File: src/rtl/uart_pkg.sv
// Shared definitions for the 16x-oversampled UART receiver: parity modes,
// receiver FSM state encoding and oversampling constants.
package uart_pkg;

    // Parity mode of the received frame.
    typedef enum logic [1:0] {
        PAR_NONE = 2'd0,
        PAR_EVEN = 2'd1,
        PAR_ODD  = 2'd2
    } parity_e;

    // Receiver FSM states.
    typedef enum logic [2:0] {
        ST_IDLE      = 3'd0,
        ST_START     = 3'd1,
        ST_DATA      = 3'd2,
        ST_PARITY    = 3'd3,
        ST_STOP      = 3'd4,
        ST_WAIT_HIGH = 3'd5
    } rx_state_e;

    // Ticks of mclkx16 per bit and the centre tick of a bit.
    localparam int OVERSAMPLE = 16;
    localparam int MID_TICK   = 8;
    localparam int TICK_W     = $clog2(OVERSAMPLE);

    // Majority of three samples taken around the bit centre.
    function automatic logic majority3(input logic a, input logic b, input logic c);
        return (a & b) | (a & c) | (b & c);
    endfunction

endpackage

File: src/rtl/uart_rx_fifo.sv
// Small synchronous FIFO for received words {data, parityerr, framingerr}.
// Only built when UART_RX_FIFO_EN is defined; a write while full is accepted
// only when a read happens in the same cycle, otherwise it is dropped.
`ifdef UART_RX_FIFO_EN
module uart_rx_fifo #(
    parameter int WIDTH = 10,
    parameter int DEPTH = 4
) (
    input  logic             clk_i,
    input  logic             rst_b_i,
    input  logic             push_i,
    input  logic [WIDTH-1:0] wdata_i,
    input  logic             pop_i,
    output logic [WIDTH-1:0] rdata_o,
    output logic             empty_o,
    output logic             full_o
);

    localparam int AW = $clog2(DEPTH);

    logic [WIDTH-1:0] mem_q [DEPTH];
    logic [AW:0]      wr_ptr_q;
    logic [AW:0]      rd_ptr_q;
    logic             wr_en;
    logic             rd_en;

    assign empty_o = (wr_ptr_q == rd_ptr_q);
    assign full_o  = (wr_ptr_q[AW] != rd_ptr_q[AW]) &&
                     (wr_ptr_q[AW-1:0] == rd_ptr_q[AW-1:0]);
    assign rd_en   = pop_i & ~empty_o;
    assign wr_en   = push_i & (~full_o | pop_i);
    assign rdata_o = mem_q[rd_ptr_q[AW-1:0]];

    // Pointer update; the extra MSB tells full from empty.
    always_ff @(posedge clk_i or negedge rst_b_i) begin
        if (!rst_b_i) begin
            wr_ptr_q <= '0;
            rd_ptr_q <= '0;
        end else begin
            if (wr_en) wr_ptr_q <= wr_ptr_q + (AW+1)'(1);
            if (rd_en) rd_ptr_q <= rd_ptr_q + (AW+1)'(1);
        end
    end

    // Storage write; contents need no reset since the pointers define validity.
    always_ff @(posedge clk_i) begin
        if (wr_en) mem_q[wr_ptr_q[AW-1:0]] <= wdata_i;
    end

endmodule
`endif

File: src/rtl/uart_rx_gen2.sv
// UART receiver, 16x oversampled, with 7/8/9 majority sampling.
// Optional feature: define UART_RX_FIFO_EN to replace the single holding
// register with a FIFO_DEPTH-entry receive FIFO (uart_rx_fifo).
module uart_rx_gen2
    import uart_pkg::*;
#(
    parameter int      DATA_BITS  = 8,
    parameter parity_e PARITY     = PAR_NONE,
    parameter int      STOP_BITS  = 1,
    parameter int      FIFO_DEPTH = 4
) (
    input  logic                 mclkx16,
    input  logic                 reset,
    input  logic                 read,
    input  logic                 rx,
    output logic [DATA_BITS-1:0] dataout,
    output logic                 rxrdy,
    output logic                 parityerr,
    output logic                 framingerr,
    output logic                 overrun
);

    localparam logic [TICK_W-1:0] TICK_FIRST  = TICK_W'(MID_TICK - 1);
    localparam logic [TICK_W-1:0] TICK_MID    = TICK_W'(MID_TICK);
    localparam logic [TICK_W-1:0] TICK_DECIDE = TICK_W'(MID_TICK + 1);
    localparam logic [2:0]        LAST_DATA   = 3'(DATA_BITS - 1);
    localparam logic [2:0]        LAST_STOP   = 3'(STOP_BITS - 1);
    localparam logic              ODD_PARITY  = (PARITY == PAR_ODD);

    logic                 rx_meta_q, rx_sync_q;
    rx_state_e            state_q, state_d;
    logic [TICK_W-1:0]    tick_q, tick_d;
    logic [2:0]           bit_q, bit_d;
    logic [1:0]           samp_q, samp_d;
    logic [DATA_BITS-1:0] shift_q, shift_d;
    logic                 perr_q, perr_d;
    logic                 ferr_q, ferr_d;
    logic                 deliver_q, deliver_d;
    logic                 decide;
    logic                 maj;
    logic                 overrun_q;

    assign decide = (tick_q == TICK_DECIDE);
    assign maj    = majority3(samp_q[0], samp_q[1], rx_sync_q);

    // Two-flop synchroniser; resets to the idle (high) line level.
    always_ff @(posedge mclkx16 or negedge reset) begin
        if (!reset) begin
            rx_meta_q <= 1'b1;
            rx_sync_q <= 1'b1;
        end else begin
            rx_meta_q <= rx;
            rx_sync_q <= rx_meta_q;
        end
    end

    // Next-state logic. Every bit is resolved at tick 9 of its 16-tick cell;
    // the tick counter free-runs across bits so cells stay exactly 16 long.
    always_comb begin
        state_d   = state_q;
        tick_d    = tick_q + TICK_W'(1);
        bit_d     = bit_q;
        shift_d   = shift_q;
        perr_d    = perr_q;
        ferr_d    = ferr_q;
        deliver_d = 1'b0;
        samp_d    = samp_q;
        if (tick_q == TICK_FIRST) samp_d[0] = rx_sync_q;
        if (tick_q == TICK_MID)   samp_d[1] = rx_sync_q;

        case (state_q)
            ST_IDLE: begin
                tick_d = '0;
                if (!rx_sync_q) begin
                    state_d = ST_START;
                    bit_d   = '0;
                    perr_d  = 1'b0;
                    ferr_d  = 1'b0;
                end
            end
            ST_START: begin
                if (decide) begin
                    bit_d   = '0;
                    state_d = maj ? ST_IDLE : ST_DATA;
                end
            end
            ST_DATA: begin
                if (decide) begin
                    shift_d = {maj, shift_q[DATA_BITS-1:1]};
                    if (bit_q == LAST_DATA) begin
                        bit_d   = '0;
                        state_d = (PARITY == PAR_NONE) ? ST_STOP : ST_PARITY;
                    end else begin
                        bit_d = bit_q + 3'd1;
                    end
                end
            end
            ST_PARITY: begin
                if (decide) begin
                    perr_d  = ((^shift_q) ^ maj) != ODD_PARITY;
                    state_d = ST_STOP;
                end
            end
            ST_STOP: begin
                if (decide) begin
                    if (!maj) ferr_d = 1'b1;
                    if (bit_q == LAST_STOP) begin
                        bit_d     = '0;
                        deliver_d = 1'b1;
                        state_d   = ferr_d ? ST_WAIT_HIGH : ST_IDLE;
                    end else begin
                        bit_d = bit_q + 3'd1;
                    end
                end
            end
            ST_WAIT_HIGH: begin
                tick_d = '0;
                if (rx_sync_q) state_d = ST_IDLE;
            end
            default: begin
                state_d = ST_IDLE;
                tick_d  = '0;
            end
        endcase
    end

    // FSM, counters and frame accumulation registers.
    always_ff @(posedge mclkx16 or negedge reset) begin
        if (!reset) begin
            state_q   <= ST_IDLE;
            tick_q    <= '0;
            bit_q     <= '0;
            samp_q    <= '0;
            shift_q   <= '0;
            perr_q    <= 1'b0;
            ferr_q    <= 1'b0;
            deliver_q <= 1'b0;
        end else begin
            state_q   <= state_d;
            tick_q    <= tick_d;
            bit_q     <= bit_d;
            samp_q    <= samp_d;
            shift_q   <= shift_d;
            perr_q    <= perr_d;
            ferr_q    <= ferr_d;
            deliver_q <= deliver_d;
        end
    end

    assign overrun = overrun_q;

`ifdef UART_RX_FIFO_EN
    localparam int ENTRY_W = DATA_BITS + 2;

    logic [ENTRY_W-1:0] head;
    logic               empty;
    logic               full;
    logic               pop;

    assign pop = read & ~empty;

    uart_rx_fifo #(
        .WIDTH (ENTRY_W),
        .DEPTH (FIFO_DEPTH)
    ) u_fifo (
        .clk_i   (mclkx16),
        .rst_b_i (reset),
        .push_i  (deliver_q),
        .wdata_i ({shift_q, perr_q, ferr_q}),
        .pop_i   (pop),
        .rdata_o (head),
        .empty_o (empty),
        .full_o  (full)
    );

    assign rxrdy      = ~empty;
    assign dataout    = empty ? '0 : head[ENTRY_W-1:2];
    assign parityerr  = empty ? 1'b0 : head[1];
    assign framingerr = empty ? 1'b0 : head[0];

    // Sticky overrun: set by a dropped push, cleared by the next pop.
    always_ff @(posedge mclkx16 or negedge reset) begin
        if (!reset) begin
            overrun_q <= 1'b0;
        end else if (pop) begin
            overrun_q <= 1'b0;
        end else if (deliver_q && full) begin
            overrun_q <= 1'b1;
        end
    end
`else
    logic [DATA_BITS-1:0] hold_data_q;
    logic                 hold_perr_q;
    logic                 hold_ferr_q;
    logic                 rxrdy_q;
    logic                 unused_fifo_depth;

    assign unused_fifo_depth = |FIFO_DEPTH;

    assign rxrdy      = rxrdy_q;
    assign dataout    = hold_data_q;
    assign parityerr  = hold_perr_q;
    assign framingerr = hold_ferr_q;

    // Holding register: load on delivery when free or being read, clear on
    // read so outputs are zero whenever no word is presented.
    always_ff @(posedge mclkx16 or negedge reset) begin
        if (!reset) begin
            hold_data_q <= '0;
            hold_perr_q <= 1'b0;
            hold_ferr_q <= 1'b0;
            rxrdy_q     <= 1'b0;
            overrun_q   <= 1'b0;
        end else begin
            if (deliver_q && (!rxrdy_q || read)) begin
                hold_data_q <= shift_q;
                hold_perr_q <= perr_q;
                hold_ferr_q <= ferr_q;
                rxrdy_q     <= 1'b1;
            end else if (read && rxrdy_q) begin
                hold_data_q <= '0;
                hold_perr_q <= 1'b0;
                hold_ferr_q <= 1'b0;
                rxrdy_q     <= 1'b0;
            end
            if (read && rxrdy_q) begin
                overrun_q <= 1'b0;
            end else if (deliver_q && rxrdy_q) begin
                overrun_q <= 1'b1;
            end
        end
    end
`endif

endmodule

File: config.mk
export PLATFORM = asap7
export DESIGN_NAME = uart_rx_gen2
export DESIGN_NICKNAME = d
export VERILOG_FILES = /design/src/rtl/uart_pkg.sv /design/src/rtl/uart_rx_fifo.sv /design/src/rtl/uart_rx_gen2.sv
export SDC_FILE = /design/constraint.sdc
export NUM_CORES = 1
export LEC_CHECK = 0
export BUFFER_PORTS_ARGS = -buffer_cell BUFx4_ASAP7_75t_R
export CORE_AREA = 1 1 10.2 10.4
export CORNER = BC
export DETAILED_ROUTE_END_ITERATION = 16
export DIE_AREA = 0 0 11.2 11.4
export SKIP_LAST_GASP = 1
export SYNTH_ARGS = -nofsm -noshare
export SYNTH_HDL_FRONTEND = slang
export SYNTH_SLANG_ARGS = --single-unit
export TNS_END_PERCENT = 10
File: constraint.sdc
# times in ps, capacitances in fF
create_clock -name mclkx16 -period 420 [get_ports mclkx16]
set_clock_uncertainty 10 [all_clocks]
set_input_delay 84 -clock mclkx16 [delete_from_list [all_inputs] [get_ports mclkx16]]
set_output_delay 84 -clock mclkx16 [all_outputs]
set_load 2 [all_outputs]
==> out/metrics.yaml, run 1 <==
dpl.hpwl_um: 312
synth-seq-cells: 37
holdBufCountCts: 0
std_cell_rows: 34
hold_path_class: "flip-flop to flip-flop"
drtPass1Iterations: 2
grt_pass1_wl_um: 725
final-hold-violation-count: 0
antennaDiodeCount: 0
endpoint_kind: "primary output"
grt_pass1_vias: 1515
setup_viol: 0
num_vias: 1706
die-area_um2: 128
dr.first_iter.drc_count: 64
fmax_mhz: 4340
synth_most_common_cell: "DFFASRHQNx1"
ios: 16
routed_wl_um: 423
cts-resized-gates: 0
crit_type: "flip-flop to primary output"
cts_setup_buffers: 0
slowest_delay_ps: 59
leakage_nw: 15.3
vias_per_cell: 5.74
critPathTopFamily: "flip-flops"
critPathArrivalTime_ps: 136
worstPathMaxFanout: 5
chipHeight_um: 11.4
layout_min_cycle_time_ps: 230
rsz0062_at_grt: "false"
tritoncts: "built"
synthAdderAreaFrac_pct: 0.459
synth_warnings: 1
synth_common_cells: "37 x DFFASRHQNx1, 20 x INVx1, 16 x AOI21x1"
clk_latency_ps: 38
cpMaxStageDelayCell: "DFFASRHQNx1"
core-area_um2: 83.8
drc: 0
synthXorXnorAreaFrac_pct: 6.17
cts_max_level: 2
ant_nets: 0
async_reset_ff_share_pct: 100
grt_use_total_pct: 4.32
synth-simple-area-share_pct: 17.1
maxCapViolations: 0
worstMarginPinSlew_ps: 94.8
synth_top_area_cell: "DFFASRHQNx1"
wl_m2_um: 179
root_buffer: "BUFx2"
dr_wl_m4_um: 27
slew_headroom_pct: 70.4
wl_per_cell_um: 1.42
synth_comb_area_leader: "compound AO/OA/AOI/OAI gates"
seq_area_frac_synth_pct: 49.1
status: "completed"
cp.required_ps: 326
die_w_um: 11.2
finalNetCount: 234
powerDensity_nw_per_um2: 13000
peakVddDrop_v: 0.00251
syn_area_per_cell_um2: 0.159
clock_path_buffers: 2
syn_inst: 180
synth-main-ff-cell: "DFFASRHQNx1"
yosys.area.top_type_share_pct: 49.1
path_buf_inv: 2
cts_buffers: 5
cts_sinks: 37
syn_to_final_growth_pct: 16.9
slew_violations: 0
netlist_top_cells_area: "DFFASRHQNx1 49%, AOI21x1 6.5%, OAI22x1 6.1%"
p_total_mw: 0.434
gr-total-overflow: 0
io_buffers: 15
start_util_pct: 34.1
synth_compound_area_share_pct: 20.8
path_cells: "INVx1 -> BUFx4"
clk_pin_slew_ps: 24
drive_gt1_share_pct: 27.5
fin_crit_sh_pct: 54.9
gp_congestion: 0.512
start_kind: "flip-flop"
wl_m3_um: 205
syn_area_um2: 28.6
setup_tns_ps: 0
grt_max_degree: 38
synth_cell_types: 32
registers in the layout, indices dropped and copies added (netlist names), 2 cells and up:
name     count
samp_q       2
tick_q       4
dataout      8
shift_q      8
state_q      3
bit_q        3
worst reg2reg max path, stage delays in order, from the launching register on:
cell	delay, ps
DFFASRHQNx1	78
INVx1	18
OR3x2	31
AO21x1	31
OR4x1	33
OAI21x1	6
cell type report:
cell class | instances | area (µm²)
flip-flops and latches | 37 | 14.0
clock buffers | 6 | 0.598
fillers | 419 | 50.4
tie cells | 37 | 1.62
repair buffers | 15 | 1.53
well taps | 68 | 1.98
inverters | 21 | 0.933
multi-input cells | 113 | 12.7
metal layers:
layer | up-vias | track usage (%) | share of wire, %
M1 | 661 | - | -
M2 | 984 | 10.6 | 42
M3 | 50 | 7.78 | 48
M4 | 11 | 1.71 | 6.4
M5 | 0 | 1.21 | 2.4
M6 | 0 | 0 | 0
M7 | - | 0 | 0
layout by cell type (no fill, tap or decap):
master / n
DFFASRHQNx1: 37
TIEHIx1: 37
INVx1: 20
AOI21x1: 16
BUFx4: 15
AND2x2: 12
OAI22x1: 12
AND3x1: 10
XNOR2x2: 9
NAND2x1: 8
NOR2x1: 7
OA21x2: 7
OAI21x1: 5
BUFx2: 5
AND4x1: 4
AO21x1: 4
OR3x1: 3
XOR2x2: 2
OR2x6: 2
OR3x2: 2
OR2x4: 2
INVx2: 1
MAJx2: 1
OA22x2: 1
OR2x2: 1
OA211x2: 1
AOI211x1: 1
AO21x2: 1
AOI22x1: 1
OR4x1: 1
BUFx12: 1
worst paths after layout:
path	start	to	slack, ps	depth (start not counted)
hold reg to reg	rx_meta_q	rx_sync_q	22	1
setup reg to reg	state_q[2]	bit_q[2]	198	5
setup / recovery	rxrdy	rxrdy	190	2
max in group asynchronous	reset	rx_sync_q	315	1
hold / removal	rx_meta_q	rx_sync_q	22	1
min in group asynchronous	reset	dataout[6]	44	1
where the power goes:
part,leakage (nW),internal (mW),switching [mW]
clock network,0.446,0.0322,0.0420
registers,3.91,0.130,0.0402
logic,10.9,0.102,0.0878
through the flow:
stage | cells | hold slack [ps] | utilization, % | setup slack (ps) | cell area, µm²
final | 297 | 21.6 | 39.9 | 190 | 33.4
after detailed placement | 291 | 21.4 | 39.2 | 205 | 32.8
after CTS | 297 | 21.9 | 39.9 | 188 | 33.4
after global routing | 297 | 23.3 | 39.9 | 183 | 33.4
after floorplan | 216 | 20.8 | - | 231 | 30.2
after global placement | 291 | 21.1 | 39.2 | 206 | 32.8
cell families after synthesis:
logic type,count (synthesis)
AO/OA/AOI/OAI,49
XOR/XNOR,11
adder cells (fa/ha/maj),1
buffers and inverters,29
flip-flops,37
other,1
AND/OR/NAND/NOR,52
Power figures use the tool's default switching activity.
==> run 2: changes to the inputs <==
clock period = 210 ps   (was 420 ps; I/O delays follow)
==> run 2 against run 1 <==
Effect of this change: worst setup slack worse by 180 ps; clock power up 94%; count of clock-buffer cells in the layout down 1; total power up 100%; global-route usage up 0.11 points; worst hold slack worse by 12 ps.
==> out/metrics.yaml, run 2 (same netlist as run 1, synthesis figures left out) <==
grt_use_total_pct: 4.43
drc: 0
critPathArrivalTime_ps: 217
final-hold-violation-count: 0
cts_sinks: 37
slew_violations: 0
grt_max_degree: 38
clock_path_buffers: 2
ant_nets: 0
chipHeight_um: 11.4
fill_cells: 424
start_kind: "flip-flop"
wl_per_cell_um: 1.36
finalNetCount: 247
tritoncts: "built"
ios: 16
holdBufCountCts: 2
setup_viol: 0
cts_setup_buffers: 0
clk_latency_ps: 41
cts_buffers: 5
cts-resized-gates: 0
drive_gt1_share_pct: 32.0
crit_type: "flip-flop to flip-flop"
root_buffer: "BUFx2"
clk_pin_slew_ps: 30
syn_to_final_growth_pct: 20.8
most-common-layout-cells: "37 x DFFASRHQNx1, 37 x TIEHIx1, 20 x INVx1, 16 x AOI21x1, 15 x BUFx4"
gp_congestion: 0.515
std_cell_rows: 34
die_w_um: 11.2
maxCapViolations: 0
layout_min_cycle_time_ps: 201
core-area_um2: 83.8
grt_pass1_vias: 1666
worstPathMaxFanout: 8
hold_path_class: "primary input to async pin"
routed_wl_um: 423
leakage_nw: 16.5
placedCellCount: 300
peakVddDrop_v: 0.00497
start_util_pct: 34.1
num_vias: 1745
dpl.hpwl_um: 320
worstMarginPinSlew_ps: 94.6
setup_tns_ps: 0
drtPass1Iterations: 3
cts_max_level: 2
grt_pass1_wl_um: 750
endpoint_kind: "flip-flop"
cp.required_ps: 226
vias_per_cell: 5.59
dr.first_iter.drc_count: 12
slew_headroom_pct: 70.4
io_buffers: 15
powerDensity_nw_per_um2: 25700
fin_crit_sh_pct: 95.7
rsz0062_at_grt: "false"
instances_no_fill: 312
antennaDiodeCount: 0
status: "completed"
die-area_um2: 128
gr-total-overflow: 0
fmax_mhz: 4980
run 2: report_power, final:
part           internal (mW)  switching (mW)
Combinational          0.223           0.204
Sequential             0.261          0.0556
Clock                 0.0425           0.102
Total                  0.526           0.362
run 2: final cells by class:
| type | instances | area, µm² | area share [%] |
|---|---|---|---|
| Clock buffer | 5 | 0.365 | 1.06 |
| Clock inverter | 3 | 0.262 | 0.760 |
| Inverter | 21 | 0.933 | 2.70 |
| Multi-Input combinational cell | 113 | 12.7 | 36.9 |
| Sequential cell | 37 | 14.0 | 40.6 |
| Tap cell | 68 | 1.98 | 5.74 |
| Tie cell | 37 | 1.62 | 4.69 |
| Timing Repair Buffer | 28 | 2.61 | 7.56 |
run 2: per-layer routing:
metal	global-route usage [%]	vias up	routed length, µm
M1	-	689	-
M2	10.6	986	182
M3	8.18	56	201
M4	1.81	14	30
M5	1.27	0	9
M6	0	0	0
M7	0	-	0
run 2: path summary, 6_finish.rpt:
path                            startpoint         end  slack, ps  cells past startpoint
worst max register to register  state_q[1]    bit_q[1]          9                      6
worst max-delay path            state_q[1]    bit_q[1]          9                      6
worst min register to register   rx_meta_q   rx_sync_q         22                      1
worst min-delay path                 reset  dataout[6]         10                      2
max in group asynchronous            reset   rx_sync_q        139                      2
min in group mclkx16                  read     overrun         12                      3
run 2: critical path, cell delays in order, from the launching register on:
cell and delay (ps):
DFFASRHQNx1 63, NAND2x1 26, OR2x4 26, AO21x1 21, BUFx3 19, AOI22x1 9, OAI22x1 11
run 2: per-stage QoR:
step | hold WS [ps] | power [mW] | setup slack, ps | instance area (µm²) | util, %
floorplan | 6.21 | 0.686 | 21.4 | 30.2 | -
global placement | 21.4 | 0.749 | 18.3 | 33.6 | 40.1
detailed placement | 21.7 | 0.750 | 14.0 | 33.6 | 40.1
CTS | 0.180 | 0.894 | 8.00 | 34.4 | 41.0
global route | 9.34 | 0.924 | 1.62 | 34.5 | 41.2
finish | 9.78 | 0.888 | 9.11 | 34.5 | 41.2
==> run 3: changes to the inputs <==
ABC_AREA = 0   (was unset)
CORE_AREA = 1 1 11.8 12   (was 1 1 10.2 10.4)
CTS_BUF_LIST = BUFx4_ASAP7_75t_R   (was unset)
DIE_AREA = 0 0 12.8 13   (was 0 0 11.2 11.4)
==> run 3 against run 2 <==
Effect of this change: non-clock buffer count is 3 lower; flip-flop and latch count stayed put; via count is 0.86% lower; worst hold slack worse by 8.4 ps; die area grew 30%; combinational power is 1% lower; first-iteration DRC count rose to 3.0 times the previous value; register-to-register slack improved by 4 ps; utilization is 11 points lower; critical path type unchanged.
==> out/metrics.yaml, run 3 (same netlist as run 1, synthesis figures left out) <==
cts_max_level: 2
regToRegSetupSlack_ps: 13
p_seq_share_pct: 35.8
p_sw_share_pct: 39.2
hold_ws_ps: 1.36
fin_crit_sh_pct: 93.8
crit_type: "flip-flop to flip-flop"
gp_congestion: 0.524
cts_sinks: 37
p_sw_mw: 0.353
setup_tns_ps: 0
critPathArrivalTime_ps: 215
r2r_end: "bit_q[1]"
core-area_um2: 116
instances_no_fill: 321
wl_m3_um: 223
syn_to_final_growth_pct: 21.7
grt_pass1_wl_um: 758
crit_path_end: "bit_q[1]"
maxCapViolations: 0
rsz0062_at_grt: "false"
comb_power_share_pct: 47.0
placedCellCount: 311
fmax_mhz: 5080
antennaDiodeCount: 0
worstPathMaxFanout: 7
hold_path_class: "primary input to async pin"
p_clk_share_pct: 17.2
slew_headroom_pct: 70.2
dpl_cell_area_um2: 33.9
cts_setup_buffers: 0
clk_pin_slew_ps: 17
die_w_um: 12.8
gr-total-overflow: 0
vias_per_cell: 5.39
ios: 16
rr_worst_depth: 6
setup_viol: 0
worstMarginPinSlew_ps: 95.2
start_kind: "flip-flop"
clk_latency_ps: 41
peakVddDrop_v: 0.00584
die-area_um2: 166
grt_max_degree: 38
io_buffers: 15
dr_wl_m4_um: 27
chipHeight_um: 13
powerDensity_nw_per_um2: 25800
reg2reg_from: "state_q[0]"
dr.first_iter.drc_count: 36
fill_cells: 558
wl_m2_um: 169
ant_nets: 0
drtPass1Iterations: 3
layout_min_cycle_time_ps: 197
grt_pass1_vias: 1684
drive_gt1_share_pct: 31.1
most-common-layout-cells: "37 x DFFASRHQNx1, 37 x TIEHIx1, 20 x INVx1, 20 x BUFx4, 16 x AOI21x1"
p_int_mw: 0.546
endpoint_kind: "flip-flop"
tritoncts: "built"
cp.required_ps: 228
multi_input_area_um2: 12.7
holdBufCountCts: 1
clock_path_buffers: 2
drc: 0
cts-resized-gates: 0
wl_per_cell_um: 1.36
regArea_um2: 14.0
crit_path_start: "state_q[0]"
root_buffer: "BUFx4"
grt_use_total_pct: 3.47
finalNetCount: 244
cts_buffers: 5
std_cell_rows: 40
dpl.hpwl_um: 326
num_vias: 1730
slew_violations: 0
routed_wl_um: 435
status: "completed"
stdcell_area_um2: 34.8
final-hold-violation-count: 0
start_util_pct: 24.6
leakage_nw: 16.5
## run 3: cell count changes in the layout (fill, tap and decap cells not counted), sizes merged
cell and delta:
BUF -3
## run 3: power groups by stage
stage	logic [mW]	clock network [mW]	registers (mW)
5_1_grt	0.444	0.168	0.327
3_5_place_dp	0.422	0	0.328
2_1_floorplan	0.372	0	0.313
4_1_cts	0.424	0.159	0.323
3_3_place_gp	0.422	0	0.327
6_report	0.422	0.155	0.322
## run 3: worst min path at each step
stage | start | to | slack, ps | cells past startpoint
2_1_floorplan | reset | rx_meta_q | 6 | 0
3_3_place_gp | rx_meta_q | rx_sync_q | 22 | 1
3_5_place_dp | rx_meta_q | rx_sync_q | 21 | 1
4_1_cts | read | overrun | 0.05 | 2
5_1_grt | reset | samp_q[0] | 0.5 | 1
6_report | reset | samp_q[0] | 1 | 1
## run 3: metrics by stage
| stage | worst slack [ps] | util (%) | power, mW |
|---|---|---|---|
| after floorplan | 21.4 | - | 0.686 |
| after global placement | 19.0 | 29.2 | 0.749 |
| after detailed placement | 16.3 | 29.2 | 0.750 |
| after CTS | 13.1 | 29.9 | 0.906 |
| after global routing | 8.15 | 30.0 | 0.938 |
| final | 13.1 | 30.0 | 0.899 |
## run 3: area by class of cell
type	count	area share [%]
clock buffer	5	1.47
clock inverter	3	0.587
inverter	21	2.68
multi-input combinational	113	36.6
sequential	37	40.3
tap	80	6.71
tie	37	4.65
timing repair buffer	25	7.00
## run 3: critical path: stages, from the launching register on
cell	delay (ps)
DFFASRHQNx1	62
NAND2x1	25
OR2x4	26
AO21x1	21
BUFx3	19
AOI22x1	9
OAI22x1	11
## run 3: per-layer routing
layer  vias up  track usage, %  share of wire, %
M2         980            7.25                39
M5           0            1.48               3.4
M3          57            7.12                51
M4          10            1.12               6.2
M6           0               0                 0
M7           -               0                 0
M1         683               -                 -
